==> src/rtl/reset_seq.sv <==
// Sequenced reset controller: merges external, software and watchdog reset requests, stretches
// each reset event, then releases NUM_OUT reset domains in order and records the cause.

module reset_seq_lane (
    input  logic clk_i,
    input  logic internal_rst_n,
    input  logic clr,
    input  logic set,
    output logic rst_no
);
    always_ff @(posedge clk_i or negedge internal_rst_n) begin
        if (!internal_rst_n) rst_no <= 1'b0;
        else if (clr)        rst_no <= 1'b0;
        else if (set)        rst_no <= 1'b1;
    end
endmodule

module reset_seq #(
    parameter int NUM_OUT        = 3,
    parameter int STRETCH_CYCLES = 8,
    parameter int STEP_CYCLES    = 4,
    parameter int WDT_TIMEOUT    = 1024
) (
    input  logic               clk_i,
    input  logic               internal_rst_n,
    input  logic               ext_rst_ni,
    input  logic               sw_rst_req_i,
    input  logic               wdt_en_i,
    input  logic               wdt_kick_i,
    output logic [NUM_OUT-1:0] rst_no,
    output logic [1:0]         rst_cause_o,
    output logic               busy_o
);
    localparam int MAX_SS = (STRETCH_CYCLES > STEP_CYCLES) ? STRETCH_CYCLES : STEP_CYCLES;
    localparam int MAXC   = (MAX_SS > WDT_TIMEOUT) ? MAX_SS : WDT_TIMEOUT;
    localparam int CW     = $clog2(MAXC + 1);
    localparam int IW     = (NUM_OUT > 1) ? $clog2(NUM_OUT) : 1;

    typedef enum logic [1:0] {ASSERT, RELEASE, RUN} state_t;

    state_t             state;
    logic [1:0]         ext_sync;
    logic [CW-1:0]      stretch_cnt;
    logic [CW-1:0]      step_cnt;
    logic [CW-1:0]      wdt_cnt;
    logic [IW-1:0]      idx;
    logic               ext_req;
    logic               wdt_exp;
    logic               trig;
    logic               step_done;
    logic               last_rel;
    logic [NUM_OUT-1:0] rel_set;

    always_ff @(posedge clk_i or negedge internal_rst_n) begin
        if (!internal_rst_n) ext_sync <= 2'b11;
        else                 ext_sync <= {ext_sync[0], ext_rst_ni};
    end

    assign ext_req   = !ext_sync[1];
    assign wdt_exp   = (state == RUN) && wdt_en_i && !wdt_kick_i &&
                       (wdt_cnt == CW'(WDT_TIMEOUT - 1));
    // Requests only start a new reset event once the stretch phase is over.
    assign trig      = (state != ASSERT) && (ext_req || wdt_exp || sw_rst_req_i);
    assign step_done = (state == RELEASE) && (step_cnt == CW'(STEP_CYCLES - 1));
    assign last_rel  = step_done && (idx == IW'(NUM_OUT - 1));

    always_ff @(posedge clk_i or negedge internal_rst_n) begin
        if (!internal_rst_n) begin
            state       <= ASSERT;
            stretch_cnt <= '0;
            step_cnt    <= '0;
            wdt_cnt     <= '0;
            idx         <= '0;
            rst_cause_o <= 2'd0;
            busy_o      <= 1'b1;
        end else if (trig) begin
            state       <= ASSERT;
            stretch_cnt <= '0;
            step_cnt    <= '0;
            wdt_cnt     <= '0;
            idx         <= '0;
            busy_o      <= 1'b1;
            rst_cause_o <= ext_req ? 2'd1 : (wdt_exp ? 2'd3 : 2'd2);
        end else begin
            case (state)
                ASSERT: begin
                    wdt_cnt <= '0;
                    if (ext_req) begin
                        stretch_cnt <= '0;
                    end else if (stretch_cnt == CW'(STRETCH_CYCLES - 1)) begin
                        state       <= RELEASE;
                        stretch_cnt <= '0;
                        step_cnt    <= '0;
                        idx         <= '0;
                    end else begin
                        stretch_cnt <= stretch_cnt + 1'b1;
                    end
                end
                RELEASE: begin
                    wdt_cnt <= '0;
                    if (step_done) begin
                        step_cnt <= '0;
                        if (last_rel) begin
                            state  <= RUN;
                            busy_o <= 1'b0;
                            idx    <= '0;
                        end else begin
                            idx <= idx + 1'b1;
                        end
                    end else begin
                        step_cnt <= step_cnt + 1'b1;
                    end
                end
                RUN: begin
                    if (!wdt_en_i || wdt_kick_i) wdt_cnt <= '0;
                    else                         wdt_cnt <= wdt_cnt + 1'b1;
                end
                default: begin
                    state  <= ASSERT;
                    busy_o <= 1'b1;
                end
            endcase
        end
    end

    // One flop per domain; a new reset event always overrides a pending release.
    for (genvar i = 0; i < NUM_OUT; i++) begin : g_lane
        assign rel_set[i] = step_done && (idx == IW'(i));
        reset_seq_lane u_lane (
            .clk_i          (clk_i),
            .internal_rst_n (internal_rst_n),
            .clr            (trig),
            .set            (rel_set[i]),
            .rst_no         (rst_no[i])
        );
    end
endmodule

==> config.mk <==
export PLATFORM = ihp-sg13g2
export DESIGN_NAME = reset_seq
export DESIGN_NICKNAME = d
export VERILOG_FILES = /design/src/rtl/reset_seq.sv
export SDC_FILE = /design/constraint.sdc
export NUM_CORES = 1
export LEC_CHECK = 0
export BUFFER_PORTS_ARGS = -buffer_cell sg13g2_buf_4
export CORE_MARGIN = 20
export CORE_UTILIZATION = 35
export CTS_CLUSTER_SIZE = 6
export DETAILED_ROUTE_END_ITERATION = 10
export SLEW_MARGIN = 20
export SYNTH_ARGS = -nofsm -noshare
export SYNTH_HDL_FRONTEND = slang
export SYNTH_HIERARCHICAL = 1
export SYNTH_SLANG_ARGS = --single-unit
==> constraint.sdc <==
create_clock -name clk_i -period 1.43 [get_ports clk_i]
set_input_delay 0.143 -clock clk_i [delete_from_list [all_inputs] [get_ports clk_i]]
set_output_delay 0.143 -clock clk_i [all_outputs]
set_load 0.1 [all_outputs]
==> impl_metrics.json, run 1 <==
{
  "period_share_pct": 88.6,
  "synth_warnings": 6,
  "rsz0062_at_grt": "false",
  "final_cells": 313,
  "worst-setup-path-type": "flip-flop to flip-flop",
  "crit_chain": "nor2_1 -> nand4_1 -> nor3_1 -> xnor2_1 -> nor2_1",
  "slew_viol_final": 0,
  "outcome": "finished, final reports clean",
  "synth_cell_types": 36,
  "clkTransAtPathRegs_ns": 0.05,
  "initial_core_util_pct": 36.0,
  "final_util_pct": 39.3,
  "synth_area_leaders": "dfrbpq_1 50%, o21ai_1 5.3%, nor2_1 4.1%, inv_1 3.2%, a22oi_1 2.9%",
  "end_kind": "flip-flop",
  "yosysMostFrequentCell": "dfrbpq_1",
  "gp_congestion": 0.481,
  "setup_tns_ns": 0,
  "vias_per_cell": 6.42,
  "dr.pass1.iters": 4,
  "synthesis.area_mm2": 0.00443,
  "n_antenna_cell": 0,
  "drt_wl_total_um": 7250,
  "cts-root-buf": "buf_4",
  "rows": 29,
  "power_frac_comb_pct": 13.1,
  "fmax_mhz": 789,
  "hp-class": "primary input to flip-flop",
  "finalSetupViolCount": 0,
  "antenna_found_initial": 0,
  "dp_cells": 299,
  "core_area_mm2": 0.0123,
  "drv_cap": 0,
  "ys_seq_area_share_pct": 49.7,
  "cts_sinks": 45,
  "dp_hpwl_um": 5460,
  "cts_tree": "built",
  "htree_levels": 3,
  "drv_fanout": 0,
  "worst_pin_slew_ns": 0.310,
  "drive_above_1_share_pct": 13.1,
  "cp.arrival_ns": 1.37,
  "avgSynthCellArea_um2": 16.1,
  "die_h_um": 153,
  "power_density_mw_per_mm2": 570,
  "first_iter_violations": 77,
  "grt_usage_pct": 4.38,
  "drc": 0,
  "die-area_mm2": 0.0233,
  "synth_cells": 276,
  "leakage_uw": 0.486,
  "grt_pass1_vias": 2022,
  "grt_max_degree": 9,
  "yosysTopAreaCell": "dfrbpq_1",
  "vias": 2008,
  "power.switching_uw": 571,
  "swShare_pct": 20.7,
  "grt_overflow": 0,
  "clockBufferDepth": 2,
  "finalNetCount": 318,
  "clkPwrFrac_pct": 18.6,
  "max_slew_margin_pct": 87.6,
  "final_hold_viol_count": 0,
  "syn-num-nets": 282,
  "vdd_drop_max_mv": 4.85,
  "slowest_delay_ns": 0.33,
  "cts_resized": 0,
  "taps": 0,
  "wl_per_cell_um": 23.2,
  "slowest_stage": "nand4_1",
  "cts_hold_buffers": 0,
  "io_pins": 12,
  "start_kind": "flip-flop",
  "insertion_delay_ns": 0.22,
  "grt_pass1_wl_um": 12000,
  "io_buffers": 11,
  "crit_top_cell": "nor2_1",
  "worstPathMaxFanout": 8,
  "critPathRequiredTime_ns": 1.54,
  "place_ws_ns": 0.0983,
  "ys.flop_type": "dfrbpq_1",
  "setup_ws_ns": 0.163,
  "ys_ff_latch": 45,
  "yosys.area.top_type_share_pct": 49.7,
  "die_x_um": 153,
  "syn2layout_area_growth_pct": 9.05,
  "min_period_ns": 1.27,
  "internal_power_uw": 2190,
  "synthTopCellsByCount": "45 x dfrbpq_1, 26 x inv_1, 26 x o21ai_1, 25 x nor2_1, 16 x nand2_1",
  "p_seq_share_pct": 68.3,
  "fin_skew_ns": 0.00320,
  "drtAntennaViolNets": 0,
  "cts_buffers": 9,
  "cts_setup_buffers": 0,
  "nFillCells": 779
}
layout make-up:
cell class | count | area [um^2] | area share [%]
Clock inverter | 3 | 16.3 | 0.338
Multi-Input combinational cell | 194 | 1970 | 40.8
Timing Repair Buffer | 36 | 367 | 7.58
Inverter | 26 | 142 | 2.93
Sequential cell | 45 | 2200 | 45.6
Clock buffer | 9 | 131 | 2.70
cells in the final DEF (no fill, tap or decap), drive strengths merged, types with 5 or more instances in the layout:
master / n
buf: 45
and2: 5
nor2: 32
nor3: 15
nand2b: 6
and3: 5
dfrbpq: 45
inv: 29
nand2: 17
o21ai: 26
a21o: 6
nand4: 10
nand3: 13
xnor2: 6
a22oi: 12
a21oi: 17
worst max-delay path: cells and delay by family, from the launching register on:
| kind | cells | cell delay (ns) |
|---|---|---|
| xor+xnor | 1 | 0.14 |
| flops | 1 | 0.25 |
| simple gates | 4 | 0.77 |
through the flow:
| step | instance area, um^2 | hold WS (ns) | total power, uW |
|---|---|---|---|
| after floorplan | 4430 | 0.184 | 2150 |
| after global placement | 4670 | 0.185 | 2270 |
| after detailed placement | 4670 | 0.184 | 2270 |
| after CTS | 4820 | 0.0276 | 2780 |
| after global routing | 4830 | 0.0183 | 2860 |
| final | 4830 | 0.0391 | 2760 |
final timing paths:
path	startpoint	to	slack, ns	cells after the start
setup / recovery	state[0]	stretch_cnt[8]	0.16	5
hold / removal	ext_rst_ni	ext_sync[0]	0.04	2
setup reg to reg	state[0]	stretch_cnt[8]	0.16	5
hold reg to reg	ext_sync[0]	ext_sync[1]	0.20	0
max in group asynchronous	internal_rst_n	wdt_cnt[6]	0.86	3
min in group asynchronous	internal_rst_n	stretch_cnt[9]	0.12	1
power groups by stage:
stage | clock, uW | sequential (uW) | combinational [uW]
finish | 513 | 1880 | 361
global route | 581 | 1890 | 387
CTS | 531 | 1880 | 365
detailed placement | 0 | 1910 | 363
global placement | 0 | 1910 | 361
floorplan | 0 | 2010 | 140
flip-flops by register name, indices dropped and copies added (netlist names):
signal	flops
busy_o	1
g_lane.u_lane/rst_no	3
state	2
rst_cause_o	2
step_cnt	11
ext_sync	2
wdt_cnt	11
stretch_cnt	11
idx	2
cells by family (layout without fill, tap and decap cells):
logic type	after synthesis	count (layout)	share of synthesized area, %
AND/OR/NAND/NOR	118	118	25.5
AO/OA/AOI/OAI	64	64	14.9
flip-flops	45	45	49.7
buffers and inverters	37	74	5.73
XOR/XNOR	9	9	2.95
multiplexers	3	3	1.23
per-layer routing:
| layer | vias to the layer above | global-route usage [%] | wire length (um) |
|---|---|---|---|
| Metal5 | - | 0 | 0 |
| Metal3 | 23 | 6.86 | 3150 |
| Metal4 | 0 | 0 | 126 |
| Metal2 | 915 | 11.2 | 3980 |
| Metal1 | 1070 | - | - |
Note: power is estimated with default switching activity, not from simulation.
==> inputs of run 2 (changes only) <==
clock period = 1.5 ns   (was 1.43 ns; I/O delays follow)
==> run 2 against run 1 <==
  * Wire length is 2.3% lower
  * Largest power group unchanged
  * First-iteration DRC count is 25% lower
  * Via count about the same
  * Critical endpoint is now wdt_cnt[4]
  * Highest routed layer unchanged
  * Design area down 0.71%
  * Power shrank 5.0%
  * Hold slack better by 0.0037 ns
  * Core utilization is 0.28 points lower
==> impl_metrics.json, run 2 (same netlist as run 1, synthesis figures left out) <==
{
  "outcome": "finished, final reports clean",
  "slew_viol_final": 0,
  "min_period_ns": 1.37,
  "leakage_uw": 0.484,
  "drt_wl_total_um": 7090,
  "io_buffers": 11,
  "die_h_um": 153,
  "finalSetupViolCount": 0,
  "clockBufferDepth": 2,
  "power_density_mw_per_mm2": 546,
  "grt_overflow": 0,
  "htree_levels": 3,
  "cp.arrival_ns": 1.48,
  "cts_resized": 0,
  "start_kind": "flip-flop",
  "grt_use_metal3_pct": 7.07,
  "metal2_usage_pct": 10.8,
  "clkTransAtPathRegs_ns": 0.04,
  "finalNetCount": 316,
  "cts_buffers": 9,
  "grt_pass1_vias": 2078,
  "cts_setup_buffers": 0,
  "mostFrequentLayoutCells": "45 x dfrbpq_1, 29 x inv_1, 26 x o21ai_1",
  "grt_busiest_layer": "Metal2",
  "antenna_found_initial": 0,
  "vias": 2010,
  "fmax_mhz": 730,
  "cts_tree": "built",
  "io_pins": 12,
  "worst-setup-path-type": "flip-flop to flip-flop",
  "end_kind": "flip-flop",
  "multiInputGateArea_mm2": 0.00197,
  "worstPathMaxFanout": 6,
  "final_hold_viol_count": 0,
  "die-area_mm2": 0.0233,
  "power_uw": 2620,
  "grt_max_degree": 9,
  "drv_fanout": 0,
  "drv_cap": 0,
  "first_iter_violations": 58,
  "initial_core_util_pct": 36.0,
  "gp_congestion": 0.480,
  "cts_sinks": 45,
  "drive_above_1_share_pct": 13.2,
  "cts-root-buf": "buf_4",
  "setup_tns_ns": 0,
  "n_antenna_cell": 0,
  "drc": 0,
  "wl_per_cell_um": 22.8,
  "period_share_pct": 91.3,
  "fin_skew_ns": 0.00459,
  "reg.largest.list": "step_cnt: 11 flops, stretch_cnt: 11 flops, wdt_cnt: 11 flops",
  "grt_usage_pct": 4.36,
  "hp-class": "primary input to flip-flop",
  "grt_pass1_wl_um": 11900,
  "vdd_drop_max_mv": 6.03,
  "dr.pass1.iters": 4,
  "critPathRequiredTime_ns": 1.61,
  "cts_hold_buffers": 0,
  "max_slew_margin_pct": 87.9,
  "syn2layout_area_growth_pct": 8.27,
  "die_x_um": 153,
  "rows": 29,
  "dp_hpwl_um": 5540,
  "worst_pin_slew_ns": 0.304,
  "final_common_cell": "dfrbpq_1",
  "core_area_mm2": 0.0123,
  "drtAntennaViolNets": 0,
  "register_area_mm2": 0.00220,
  "vias_per_cell": 6.46,
  "insertion_delay_ns": 0.23,
  "use_metal4_pct": 0,
  "rsz0062_at_grt": "false",
  "taps": 0,
  "nFillCells": 784
}
run 2: worst paths after layout:
check | from | to | slack (ns) | cells after the start
hold / removal | ext_rst_ni | ext_sync[0] | 0.04 | 2
setup / recovery | wdt_cnt[3] | wdt_cnt[4] | 0.13 | 6
setup reg to reg | wdt_cnt[3] | wdt_cnt[4] | 0.13 | 6
min in group asynchronous | internal_rst_n | stretch_cnt[8] | 0.11 | 1
hold reg to reg | ext_sync[0] | ext_sync[1] | 0.20 | 0
max in group asynchronous | internal_rst_n | idx[1] | 0.94 | 3
run 2: routing by layer:
metal	up-vias	wire length, um
Metal5	-	0
Metal4	0	82
Metal2	919	3930
Metal1	1069	-
Metal3	22	3080
run 2: critical path, cell delays in order (launching register included):
cell	delay (ns)
dfrbpq_1	0.23
nand3_1	0.17
nor4_2	0.30
a21o_2	0.22
buf_1	0.14
buf_1	0.14
a21oi_1	0.05
run 2: layout make-up:
cell class	instances	share of cell area (%)
flip-flops and latches	45	45.9
clock buffers	9	2.72
multi-input cells	194	41.1
clock inverters	3	0.340
repair buffers	34	6.92
inverters	26	2.95
run 2: per-stage QoR:
stage               utilization, %  hold WS, ns  cell area, um^2  worst slack [ns]  cells
finish                        39.0       0.0428             4800             0.131    311
global route                  39.0       0.0219             4800           0.00892    311
CTS                           39.0       0.0374             4800             0.112    311
detailed placement            37.8        0.186             4650             0.123    299
global placement              37.8        0.184             4650             0.197    299
floorplan                        -        0.184             4430             0.378    276
run 2: where the power goes:
part | internal [uW] | switching, uW
sequential | 1750 | 55.6
combinational | 109 | 227
clock | 226 | 255
